File: config.mk
export PLATFORM = asap7
export DESIGN_NAME = apb_ic_arbiter_qos_flat
export DESIGN_NICKNAME = d
export VERILOG_FILES = /design/src/rtl/apb_ic_arbiter_qos_pkg.sv /design/src/rtl/apb_ic_arbiter_qos_if.sv /design/src/rtl/apb_ic_rr_pick.sv /design/src/rtl/apb_ic_arbiter_qos.sv /design/src/flat_wrapper.sv
export SDC_FILE = /design/constraint.sdc
export NUM_CORES = 1
export LEC_CHECK = 0
export BUFFER_PORTS_ARGS = -buffer_cell BUFx2_ASAP7_75t_R
export CELL_PAD_IN_SITES_DETAIL_PLACEMENT = 0
export CELL_PAD_IN_SITES_GLOBAL_PLACEMENT = 1
export CORE_AREA = 1 1 6.3 6.5
export CORNER = BC
export CTS_CLUSTER_DIAMETER = 20
export DETAILED_ROUTE_END_ITERATION = 16
export DIE_AREA = 0 0 7.3 7.5
export GPL_TIMING_DRIVEN = 0
export PLACE_DENSITY = 0.79
export SLEW_MARGIN = 20
export SYNTH_ARGS = -nofsm -noshare
export SYNTH_HDL_FRONTEND = slang
export SYNTH_SLANG_ARGS = --single-unit
File: constraint.sdc
# times in ps, capacitances in fF
create_clock -name clk -period 375 [get_ports clk]
set_input_delay 56.25 -clock clk [delete_from_list [all_inputs] [get_ports clk]]
set_output_delay 56.25 -clock clk [all_outputs]
set_load 5 [all_outputs]
File: src/rtl/apb_ic_arbiter_qos_pkg.sv
// Shared definitions for the APB interconnect arbiters: mode encodings and
// an index-width helper used by the arbiter and the interconnect mux.
package apb_ic_arbiter_qos_pkg;

  localparam logic ARB_MODE_RR    = 1'b0;
  localparam logic ARB_MODE_FIXED = 1'b1;

  // $clog2 with a floor of 1 so that single-entry fields stay legal
  function automatic int unsigned clog2_min1(input int unsigned n);
    return (n <= 2) ? 1 : $clog2(n);
  endfunction

endpackage

File: src/rtl/apb_ic_arbiter_qos_if.sv
// Request/grant bundle between the cluster cores' APB master ports (master)
// and the master-side arbiter (slave).
interface apb_ic_arbiter_qos_if
  import apb_ic_arbiter_qos_pkg::*;
#(
  parameter int unsigned NUM_MASTERS = 4,
  parameter int unsigned IDX_W       = clog2_min1(NUM_MASTERS)
) ();

  logic [NUM_MASTERS-1:0] reqs;
  logic                   done;
  logic                   mode;
  logic [NUM_MASTERS-1:0] grants;
  logic [IDX_W-1:0]       grant_idx;
  logic                   grant_valid;

  modport master (
    output reqs, done, mode,
    input  grants, grant_idx, grant_valid
  );

  modport slave (
    input  reqs, done, mode,
    output grants, grant_idx, grant_valid
  );

endinterface

File: src/rtl/apb_ic_rr_pick.sv
// Combinational pick: rotate requests to start at start_idx (or 0 in fixed
// mode), take the lowest set bit, then rotate the result back.
module apb_ic_rr_pick
  import apb_ic_arbiter_qos_pkg::*;
#(
  parameter int unsigned N     = 4,
  parameter int unsigned IDX_W = clog2_min1(N)
) (
  input  logic [N-1:0]     reqs,
  input  logic [IDX_W-1:0] start_idx,
  input  logic             mode,
  output logic [N-1:0]     onehot,
  output logic [IDX_W-1:0] idx,
  output logic             any
);

  // Modulo-N add of two in-range indices; handles non-power-of-2 N
  function automatic logic [IDX_W-1:0] wrap_add(input logic [IDX_W-1:0] a,
                                                input logic [IDX_W-1:0] b);
    logic [IDX_W:0] s;
    s = {1'b0, a} + {1'b0, b};
    if (s >= (IDX_W+1)'(N)) s = s - (IDX_W+1)'(N);
    return s[IDX_W-1:0];
  endfunction

  logic [IDX_W-1:0] base;
  logic [IDX_W-1:0] pos;
  logic [N-1:0]     rot;
  logic             found;

  always_comb begin
    base  = (mode == ARB_MODE_FIXED) ? '0 : start_idx;
    rot   = '0;
    pos   = '0;
    found = 1'b0;
    for (int unsigned i = 0; i < N; i++) begin
      rot[i] = reqs[wrap_add(base, IDX_W'(i))];
    end
    for (int unsigned i = 0; i < N; i++) begin
      if (!found && rot[i]) begin
        pos   = IDX_W'(i);
        found = 1'b1;
      end
    end
    idx    = wrap_add(base, pos);
    onehot = {{(N-1){1'b0}}, 1'b1} << idx;
    any    = |reqs;
  end

endmodule

File: src/rtl/apb_ic_arbiter_qos.sv
// APB master arbiter: round-robin with per-owner transfer quota, or fixed
// priority, selected at run time. Grants are registered and always one-hot.
module apb_ic_arbiter_qos
  import apb_ic_arbiter_qos_pkg::*;
#(
  parameter int unsigned NUM_MASTERS = 4,
  parameter int unsigned MAX_HOLD    = 2,
  parameter int unsigned IDX_W       = clog2_min1(NUM_MASTERS)
) (
  input  logic                clk,
  input  logic                reset,
  apb_ic_arbiter_qos_if.slave bus
);

  localparam int unsigned          HOLD_W    = clog2_min1(MAX_HOLD);
  localparam logic [HOLD_W-1:0]    HOLD_LAST = HOLD_W'(MAX_HOLD - 1);
  localparam logic [IDX_W-1:0]     LAST_IDX  = IDX_W'(NUM_MASTERS - 1);

  logic [NUM_MASTERS-1:0] grants_q, grants_d, pick_onehot;
  logic [IDX_W-1:0]       idx_q, idx_d, start_idx, pick_idx;
  logic [HOLD_W-1:0]      hold_q, hold_d;
  logic                   pick_any, owner_req, rearb;

  // grants_q is one-hot, so this is reqs[owner]
  assign owner_req = |(grants_q & bus.reqs);
  assign rearb     = !owner_req
                  || (bus.done && (bus.mode == ARB_MODE_FIXED || hold_q == HOLD_LAST));
  assign start_idx = (idx_q == LAST_IDX) ? '0 : idx_q + IDX_W'(1);

  apb_ic_rr_pick #(
    .N     (NUM_MASTERS),
    .IDX_W (IDX_W)
  ) u_pick (
    .reqs      (bus.reqs),
    .start_idx (start_idx),
    .mode      (bus.mode),
    .onehot    (pick_onehot),
    .idx       (pick_idx),
    .any       (pick_any)
  );

  always_comb begin
    grants_d = grants_q;
    idx_d    = idx_q;
    hold_d   = hold_q;
    if (rearb) begin
      // With no requester the grant parks on the current owner
      hold_d = '0;
      if (pick_any) begin
        grants_d = pick_onehot;
        idx_d    = pick_idx;
      end
    end else if (bus.done && hold_q != HOLD_LAST) begin
      hold_d = hold_q + HOLD_W'(1);
    end
  end

  always_ff @(posedge clk or posedge reset) begin
    if (reset) begin
      grants_q <= NUM_MASTERS'(1);
      idx_q    <= '0;
      hold_q   <= '0;
    end else begin
      grants_q <= grants_d;
      idx_q    <= idx_d;
      hold_q   <= hold_d;
    end
  end

  assign bus.grants      = grants_q;
  assign bus.grant_idx   = idx_q;
  assign bus.grant_valid = owner_req;

endmodule

File: src/flat_wrapper.sv
// flat-port wrapper written by rule: the top's interface ports become plain ports
module apb_ic_arbiter_qos_flat import apb_ic_arbiter_qos_pkg::*;
#(
  parameter int unsigned NUM_MASTERS = 4,
  parameter int unsigned MAX_HOLD    = 2,
  parameter int unsigned IDX_W       = clog2_min1(NUM_MASTERS)
)
  (clk, reset, bus_reqs, bus_done, bus_mode, bus_grants, bus_grant_idx, bus_grant_valid);
  apb_ic_arbiter_qos_if #(.NUM_MASTERS(NUM_MASTERS), .IDX_W(IDX_W)) bus_i ();
  input  logic clk;
  input  logic reset;
  input wire logic [$bits(bus_i.reqs)-1:0] bus_reqs;
  input wire logic [$bits(bus_i.done)-1:0] bus_done;
  input wire logic [$bits(bus_i.mode)-1:0] bus_mode;
  output wire logic [$bits(bus_i.grants)-1:0] bus_grants;
  output wire logic [$bits(bus_i.grant_idx)-1:0] bus_grant_idx;
  output wire logic [$bits(bus_i.grant_valid)-1:0] bus_grant_valid;
  assign bus_i.reqs = bus_reqs;
  assign bus_i.done = bus_done;
  assign bus_i.mode = bus_mode;
  assign bus_grants = bus_i.grants;
  assign bus_grant_idx = bus_i.grant_idx;
  assign bus_grant_valid = bus_i.grant_valid;
  apb_ic_arbiter_qos #(.NUM_MASTERS(NUM_MASTERS), .MAX_HOLD(MAX_HOLD), .IDX_W(IDX_W)) u_core (.clk(clk), .reset(reset), .bus(bus_i));
endmodule
==> results.sh, run 1 <==
export IMPL_cts_root_buffer="BUFx2"
export IMPL_vdd_drop_max_v=0.00788
export IMPL_post_place_ws_ps=154
export IMPL_power_mw=0.308
export IMPL_drc=0
export IMPL_grt_max_degree=11
export IMPL_cts_tree="done"
export IMPL_vias_per_cell=6.05
export IMPL_io_pins=15
export IMPL_multi_input_area_um2=8.35
export IMPL_max_freq_ghz=4.72
export IMPL_dp_hpwl_um=202
export IMPL_syn_cell_area_um2=12.4
export IMPL_leakage_nw=7.87
export IMPL_cts_root_to_sink_buffers=2
export IMPL_maxCapViolCount=0
export IMPL_die_h_um=7.50
export IMPL_synth_ff_type="DFFASRHQNx1"
export IMPL_cp_data_required_time_ps=319
export IMPL_postLayoutSetupSlackWorst_ps=163
export IMPL_final_util=0.534
export IMPL_postRouteAntennaNets=0
export IMPL_cts_setup_buffers=0
export IMPL_cp_arrival_ps=156
export IMPL_setup_violations_final=0
export IMPL_setup_worst_path_class="reg2out"
export IMPL_coreArea_um2=28.3
export IMPL_final_common_cell="BUFx2"
export IMPL_synth_cell_type_count=38
export IMPL_drive_above_1_share=0.400
export IMPL_cts_resized=0
export IMPL_worstHoldPathType="in2async"
export IMPL_slew_headroom=0.861
export IMPL_synth_area_per_cell_um2=0.122
export IMPL_synth_async_reset_ratio=1.00
export IMPL_layout_common_cells="BUFx2, INVx1, OA21x2, NAND2x1"
export IMPL_ff_latch_area_um2=2.65
export IMPL_final_cell_area_um2=15.1
export IMPL_clk_pin_slew_ps=11
export IMPL_fin_skew_ps=1.11
export IMPL_report_final_slew_viol_count=0
export IMPL_dr_pass1_iters=3
export IMPL_yosysWarnings=1
export IMPL_floorplan_rows=20
export IMPL_postCtsHoldBufs=0
export IMPL_fp_dieW_um=7.30
export IMPL_antenna_cells=0
export IMPL_hold_worst_slack_ps=35.9
export IMPL_cts_buffers=3
export IMPL_ys_seq_elements=7
export IMPL_finalHoldViolations=0
export IMPL_insertion_delay_ps=27
export IMPL_synth_seq_area_share=0.214
export IMPL_reg2reg_slack_ps=173
export IMPL_post_route_period_util=0.565
export IMPL_htreeDepth=1
export IMPL_setup_worst_path_start="u_core.bus.grants[0]$_DFFE_PP1P_"
export IMPL_dp_cells=161
export IMPL_synth_cells=102
export IMPL_nets=134
export IMPL_io_buffers=13
export IMPL_grt_pass1_vias=963
export IMPL_vias=998
export IMPL_finalNonFillerCells=165
export IMPL_r2r_start="u_core.bus.grant_idx[1]$_DFFE_PP0P_"
export IMPL_post_drt_wl_per_cell_um=1.44
export IMPL_place_area_um2=14.8
export IMPL_cp_end_kind="output port"
export IMPL_tightest_slew_ps=44.6
export IMPL_rsz0062_at_grt="false"
export IMPL_cp_max_fo=3
export IMPL_wl_um=238
export IMPL_cts_sink_count=7
export IMPL_setup_tns_ps=0
export IMPL_area_growth_pct=21.5
export IMPL_start_kind="register"
export IMPL_r2r_cells=7
export IMPL_grt_first_pass_wirelength_um=412
export IMPL_initial_core_util=0.439
export IMPL_period_minus_slack_ps=212
export IMPL_routabilityCongestion=0.486
export IMPL_grt_overflow_total=0
export IMPL_dieArea_um2=54.8
export IMPL_drtIter0Drc=16
export IMPL_status="complete, no violations"
export IMPL_fill_cells=167
export IMPL_power_density_nw_per_um2=20400
export IMPL_grt_use_total=0.0572
## final timing paths
path                                                       endpoint
worst max-delay path                                bus_grant_valid
min in group clk                   u_core.bus.grants[0]$_DFFE_PP1P_
worst max register to register     u_core.bus.grants[3]$_DFFE_PP0P_
worst min register to register     u_core.bus.grants[0]$_DFFE_PP1P_
max in group asynchronous          u_core.bus.grants[0]$_DFFE_PP1P_
worst min-delay path            u_core.bus.grant_idx[1]$_DFFE_PP0P_
## area by class of cell
type | instances | share of cell area
Tie cell | 7 | 0.0203
Sequential cell | 7 | 0.176
Buffer | 6 | 0.0473
Timing Repair Buffer | 13 | 0.0628
Clock buffer | 4 | 0.0193
Tap cell | 40 | 0.0773
Inverter | 14 | 0.0435
Multi-Input combinational cell | 74 | 0.554
## sequential cells by signal, summed over array words and instances, names as in the netlist
name / flops
u_core.hold_q: 1
u_core.bus.grants: 4
u_core.bus.grant_idx: 2
## critical path: stages (launching register included)
cell	delay [ps]
DFFASRHQNx1	45
INVx1	11
AO22x1	19
AOI221x1	17
INVx1	14
BUFx2	21
## where the power goes
part	switching, mW	total (mW)	internal, mW
Sequential	0.00687	0.0504	0.0435
Clock	0.0100	0.0241	0.0140
Combinational	0.127	0.233	0.106
## routing by layer
| metal | share of wire | routed length (µm) | track usage | vias up |
|---|---|---|---|---|
| M7 | 0 | 0 | 0 | - |
| M2 | 0.37 | 88 | 0.118 | 543 |
| M6 | 0 | 0 | 0 | 0 |
| M5 | 0.029 | 7 | 0.0190 | 0 |
| M1 | - | - | - | 400 |
| M4 | 0.092 | 22 | 0.0182 | 10 |
| M3 | 0.50 | 120 | 0.122 | 45 |
## cells in the mapped netlist, types with 2 or more instances
master | n | area, µm²
AND2x2 | 3 | 0.262
AND3x1 | 7 | 0.612
AO21x1 | 7 | 0.612
AO221x1 | 2 | 0.292
AO22x2 | 2 | 0.292
AO32x1 | 2 | 0.233
AOI21x1 | 2 | 0.233
BUFx6f | 3 | 0.437
DFFASRHQNx1 | 7 | 2.65
INVx1 | 12 | 0.525
NAND2x1 | 8 | 0.700
NOR2x1 | 3 | 0.262
OA21x2 | 8 | 0.816
OAI22x1 | 3 | 0.437
OR2x2 | 3 | 0.262
OR3x1 | 6 | 0.525
OR4x1 | 2 | 0.204
XNOR2x1 | 2 | 0.350
## cells by family after synthesis
logic type,synth area share
AO/OA/AOI/OAI,0.360
XOR/XNOR,0.0411
buffers and inverters,0.110
flip-flops,0.214
other,0.00352
AND/OR/NAND/NOR,0.271
(Power assumes the default switching activity.)
==> run 2, diff against run 1 <==
- CORE_AREA: 1 1 6.3 6.5 -> 1 1 6.5 6.7
- DIE_AREA: 0 0 7.3 7.5 -> 0 0 7.5 7.7
- PLACE_DENSITY: 0.79 -> 0.74
- clock period: 375 -> 210 ps (I/O delays scaled with it)
==> results.sh, run 2 (synthesis gave the netlist of run 1 again) <==
export IMPL_cp_arrival_ps=215
export IMPL_leakage_nw=7.87
export IMPL_status="complete, no violations"
export IMPL_dp_cells=161
export IMPL_drive_above_1_share=0.400
export IMPL_cp_max_fo=9
export IMPL_cp_data_required_time_ps=224
export IMPL_antenna_cells=0
export IMPL_fin_skew_ps=1.19
export IMPL_dr_pass1_iters=4
export IMPL_die_h_um=7.70
export IMPL_cts_root_to_sink_buffers=2
export IMPL_setup_tns_ps=0
export IMPL_place_area_um2=14.8
export IMPL_initial_core_util=0.422
export IMPL_power_mw=0.551
export IMPL_cts_resized=0
export IMPL_hold_worst_slack_ps=11.5
export IMPL_grt_first_pass_wirelength_um=435
export IMPL_drtIter0Drc=14
export IMPL_grt_use_total=0.0584
export IMPL_post_route_period_util=0.961
export IMPL_multi_input_area_um2=8.35
export IMPL_grtUsagem3=0.123
export IMPL_grt_m4_usage=0.0163
export IMPL_grt_overflow_total=0
export IMPL_grt_max_degree=11
export IMPL_coreArea_um2=29.5
export IMPL_cp_end_kind="register"
export IMPL_cts_buffers=3
export IMPL_nets=134
export IMPL_cts_tree="done"
export IMPL_postLayoutSetupSlackWorst_ps=8.19
export IMPL_final_common_cell="BUFx2"
export IMPL_reg2reg_slack_ps=8
export IMPL_fp_dieW_um=7.50
export IMPL_setup_worst_path_class="reg2reg"
export IMPL_postRouteAntennaNets=0
export IMPL_rsz0062_at_grt="false"
export IMPL_postCtsHoldBufs=0
export IMPL_htreeDepth=1
export IMPL_vias_per_cell=5.93
export IMPL_largest_reg_flops=4
export IMPL_finalNonFillerCells=165
export IMPL_layout_common_cells="BUFx2, INVx1, OA21x2, NAND2x1"
export IMPL_tightest_slew_ps=45.9
export IMPL_routabilityCongestion=0.466
export IMPL_report_final_slew_viol_count=0
export IMPL_cts_sink_count=7
export IMPL_period_minus_slack_ps=202
export IMPL_io_buffers=13
export IMPL_grt_m2_usage=0.123
export IMPL_setup_violations_final=0
export IMPL_io_pins=15
export IMPL_r2r_cells=7
export IMPL_worstHoldPathType="in2async"
export IMPL_cts_setup_buffers=0
export IMPL_ff_latch_area_um2=2.65
export IMPL_finalHoldViolations=0
export IMPL_slew_headroom=0.857
export IMPL_insertion_delay_ps=27
export IMPL_dieArea_um2=57.8
export IMPL_power_density_nw_per_um2=36500
export IMPL_dp_hpwl_um=211
export IMPL_grt_busiest_layer="M2"
export IMPL_maxCapViolCount=0
export IMPL_floorplan_rows=20
export IMPL_area_growth_pct=21.5
export IMPL_vias=978
export IMPL_wl_um=253
export IMPL_clk_pin_slew_ps=10
export IMPL_final_cell_area_um2=15.1
export IMPL_drc=0
export IMPL_post_place_ws_ps=10.8
export IMPL_cts_root_buffer="BUFx2"
export IMPL_vdd_drop_max_v=0.0180
export IMPL_grt_pass1_vias=970
export IMPL_max_freq_ghz=4.96
export IMPL_final_util=0.512
export IMPL_fill_cells=178
export IMPL_post_drt_wl_per_cell_um=1.53
export IMPL_start_kind="register"
run 2: cell counts in the layout (fill, tap and decap cells not counted):
No cell type changed its count.
run 2: path summary, 6_finish.rpt:
kind / to / startpoint
max: u_core.bus.grants[3]$_DFFE_PP0P_ / u_core.bus.grant_idx[1]$_DFFE_PP0P_
min: u_core.bus.grant_idx[1]$_DFFE_PP0P_ / reset
max reg2reg: u_core.bus.grants[3]$_DFFE_PP0P_ / u_core.bus.grant_idx[1]$_DFFE_PP0P_
min reg2reg: u_core.bus.grants[0]$_DFFE_PP1P_ / u_core.bus.grants[0]$_DFFE_PP1P_
max in group asynchronous: u_core.bus.grants[0]$_DFFE_PP1P_ / reset
min in group clk: u_core.hold_q$_DFFE_PP0P_ / bus_done
run 2: final cells by class:
| cell class | count | share of cell area |
|---|---|---|
| Inverter | 14 | 0.0435 |
| Timing Repair Buffer | 13 | 0.0628 |
| Tap cell | 40 | 0.0773 |
| Multi-Input combinational cell | 74 | 0.554 |
| Buffer | 6 | 0.0473 |
| Clock buffer | 4 | 0.0193 |
| Tie cell | 7 | 0.0203 |
| Sequential cell | 7 | 0.176 |
run 2: report_power, final:
group	switching (mW)	total [mW]	leakage [nW]	internal, mW
Sequential	0.0120	0.0897	0.773	0.0777
Combinational	0.228	0.418	6.93	0.190
Clock	0.0180	0.0431	0.174	0.0250
Total	0.258	0.551	7.87	0.293
run 2: per-layer routing:
layer,up-vias,wire [µm]
M7,-,0
M6,0,0
M5,0,8
M4,10,16
M3,36,130
M2,529,97
M1,403,-
run 2: worst max-delay path, cell delays in order, from the launching register on:
cell	delay, ps
DFFASRHQNx1	42
BUFx6f	19
NAND2x1	11
OA21x2	21
AO211x2	22
AO221x2	28
XNOR2x1	21
AO22x2	20
==> run 3, diff against run 2 <==
- clock period: 210 -> 190 ps (I/O delays scaled with it)
==> results.sh, run 3 (synthesis gave the netlist of run 1 again) <==
export IMPL_area_growth_pct=25.6
export IMPL_finalHoldViolations=0
export IMPL_leakage_nw=8.35
export IMPL_fin_skew_ps=1.20
export IMPL_cp_max_fo=5
export IMPL_postRouteAntennaNets=0
export IMPL_vdd_drop_max_v=0.0179
export IMPL_post_route_period_util=1.04
export IMPL_htreeDepth=1
export IMPL_postLayoutSetupSlackWorst_ps=-7.60
export IMPL_max_freq_ghz=5.06
export IMPL_vias_per_cell=6.16
export IMPL_dieArea_um2=57.8
export IMPL_cp_end_kind="register"
export IMPL_power_mw=0.637
export IMPL_maxCapViolCount=0
export IMPL_cp_arrival_ps=212
export IMPL_die_h_um=7.70
export IMPL_place_area_um2=14.8
export IMPL_io_pins=15
export IMPL_tightest_slew_ps=42.2
export IMPL_seqPwrFrac=0.158
export IMPL_final_common_cell="BUFx2"
export IMPL_dp_hpwl_um=210
export IMPL_clk_pin_slew_ps=11
export IMPL_power_density_nw_per_um2=40800
export IMPL_p_comb_frac=0.768
export IMPL_grt_pass1_vias=958
export IMPL_insertion_delay_ps=27
export IMPL_vias=1041
export IMPL_p_int_mw=0.341
export IMPL_layout_common_cells="BUFx2, INVx1, OA21x2"
export IMPL_wl_um=262
export IMPL_fill_cells=201
export IMPL_multi_input_area_um2=8.53
export IMPL_worstHoldPathType="in2async"
export IMPL_io_buffers=13
export IMPL_largest_reg_flops=4
export IMPL_dp_cells=161
export IMPL_setup_worst_path_class="reg2reg"
export IMPL_finalNonFillerCells=169
export IMPL_ff_latch_area_um2=2.65
export IMPL_grt_overflow_total=0
export IMPL_grt_max_degree=11
export IMPL_cts_root_to_sink_buffers=2
export IMPL_grt_use_total=0.0590
export IMPL_nets=138
export IMPL_routabilityCongestion=0.476
export IMPL_fp_dieW_um=7.50
export IMPL_drtIter0Drc=0
export IMPL_dr_pass1_iters=1
export IMPL_report_final_slew_viol_count=0
export IMPL_cts_root_buffer="BUFx2"
export IMPL_sw_frac_of_total=0.465
export IMPL_cts_sink_count=7
export IMPL_postCtsHoldBufs=0
export IMPL_drive_above_1_share=0.442
export IMPL_cp_data_required_time_ps=204
export IMPL_pwr_share_clk=0.074
export IMPL_rsz0062_at_grt="true"
export IMPL_floorplan_rows=20
export IMPL_slew_headroom=0.868
export IMPL_setup_violations_final=6
export IMPL_power_switching_mw=0.296
export IMPL_status="finished, violations left"
export IMPL_final_cell_area_um2=15.6
export IMPL_post_drt_wl_per_cell_um=1.55
export IMPL_cts_buffers=3
export IMPL_start_kind="register"
export IMPL_drc=0
export IMPL_coreArea_um2=29.5
export IMPL_initial_core_util=0.422
export IMPL_grt_first_pass_wirelength_um=437
export IMPL_violations="negative setup slack"
export IMPL_period_minus_slack_ps=198
export IMPL_antenna_cells=0
export IMPL_final_util=0.530
export IMPL_cts_tree="done"
==> run 3: cell types whose count changed in the layout (fill, tap and decap cells not counted) <==
cell and delta:
NOR2x1 -1, BUFx3 +3, NAND2x2 +2, BUFx2 +1, NOR2x2 +1, NAND2x1 -2
==> run 3: power groups by stage <==
stage          clock, mW  combinational [mW]  sequential, mW
3_5_place_dp           0               0.463           0.100
2_1_floorplan          0               0.398          0.0990
5_1_grt           0.0500               0.509           0.102
6_report          0.0472               0.489           0.100
3_3_place_gp           0               0.460           0.100
4_1_cts           0.0479               0.479           0.101
==> run 3: path summary, 6_finish.rpt <==
| check | cells after the start | from | slack (ps) | end |
|---|---|---|---|---|
| worst max-delay path | 7 | u_core.bus.grant_idx[1]$_DFFE_PP0P_ | -8 | u_core.bus.grant_idx[0]$_DFFE_PP0P_ |
| worst max register to register | 7 | u_core.bus.grant_idx[1]$_DFFE_PP0P_ | -8 | u_core.bus.grant_idx[0]$_DFFE_PP0P_ |
| worst min-delay path | 2 | reset | 8 | u_core.bus.grant_idx[1]$_DFFE_PP0P_ |
| worst min register to register | 1 | u_core.bus.grants[1]$_DFFE_PP0P_ | 39 | u_core.bus.grants[1]$_DFFE_PP0P_ |
| min in group clk | 3 | bus_done | 23 | u_core.hold_q$_DFFE_PP0P_ |
| max in group asynchronous | 2 | reset | 157 | u_core.bus.grants[0]$_DFFE_PP1P_ |
==> run 3: cell type report <==
cell class | count | share of cell area
timing repair buffer | 17 | 0.0822
buffer | 6 | 0.0458
tap | 40 | 0.0748
multi-input combinational | 74 | 0.547
clock buffer | 4 | 0.0187
sequential | 7 | 0.170
inverter | 14 | 0.0421
tie | 7 | 0.0196
==> run 3: repair_timing <==
item,4_1_cts,5_1_grt
resized for setup,1,2
pin swaps,7,5
setup endpoints to repair,5,7
setup buffers,2,1
gates cloned,1,0
hold endpoints to repair,0,0
==> run 3: metal layers <==
layer	routed length [µm]	part of all wire	track usage
M5	8	0.031	0.0222
M7	0	0	0
M3	135	0.52	0.124
M6	0	0	0
M4	16	0.061	0.0148
M2	101	0.39	0.125
==> run 3: critical path, cell delays in order (launching register included) <==
cell and delay (ps):
DFFASRHQNx1 46, BUFx6f 19, NAND2x2 8, OA21x2 18, AO211x2 21, AO221x2 28
XNOR2x1 21, OA21x2 20
==> run 3: stage by stage <==
stage | hold WS [ps] | TNS (ps) | setup slack [ps]
6_report | 8.26 | -26.0 | -7.60
5_1_grt | 9.99 | -51.9 | -11.7
4_1_cts | 8.96 | -21.6 | -6.64
3_5_place_dp | 36.9 | -24.3 | -8.19
3_3_place_gp | 36.9 | -19.4 | -6.81
2_1_floorplan | 25.9 | 0 | 0.556
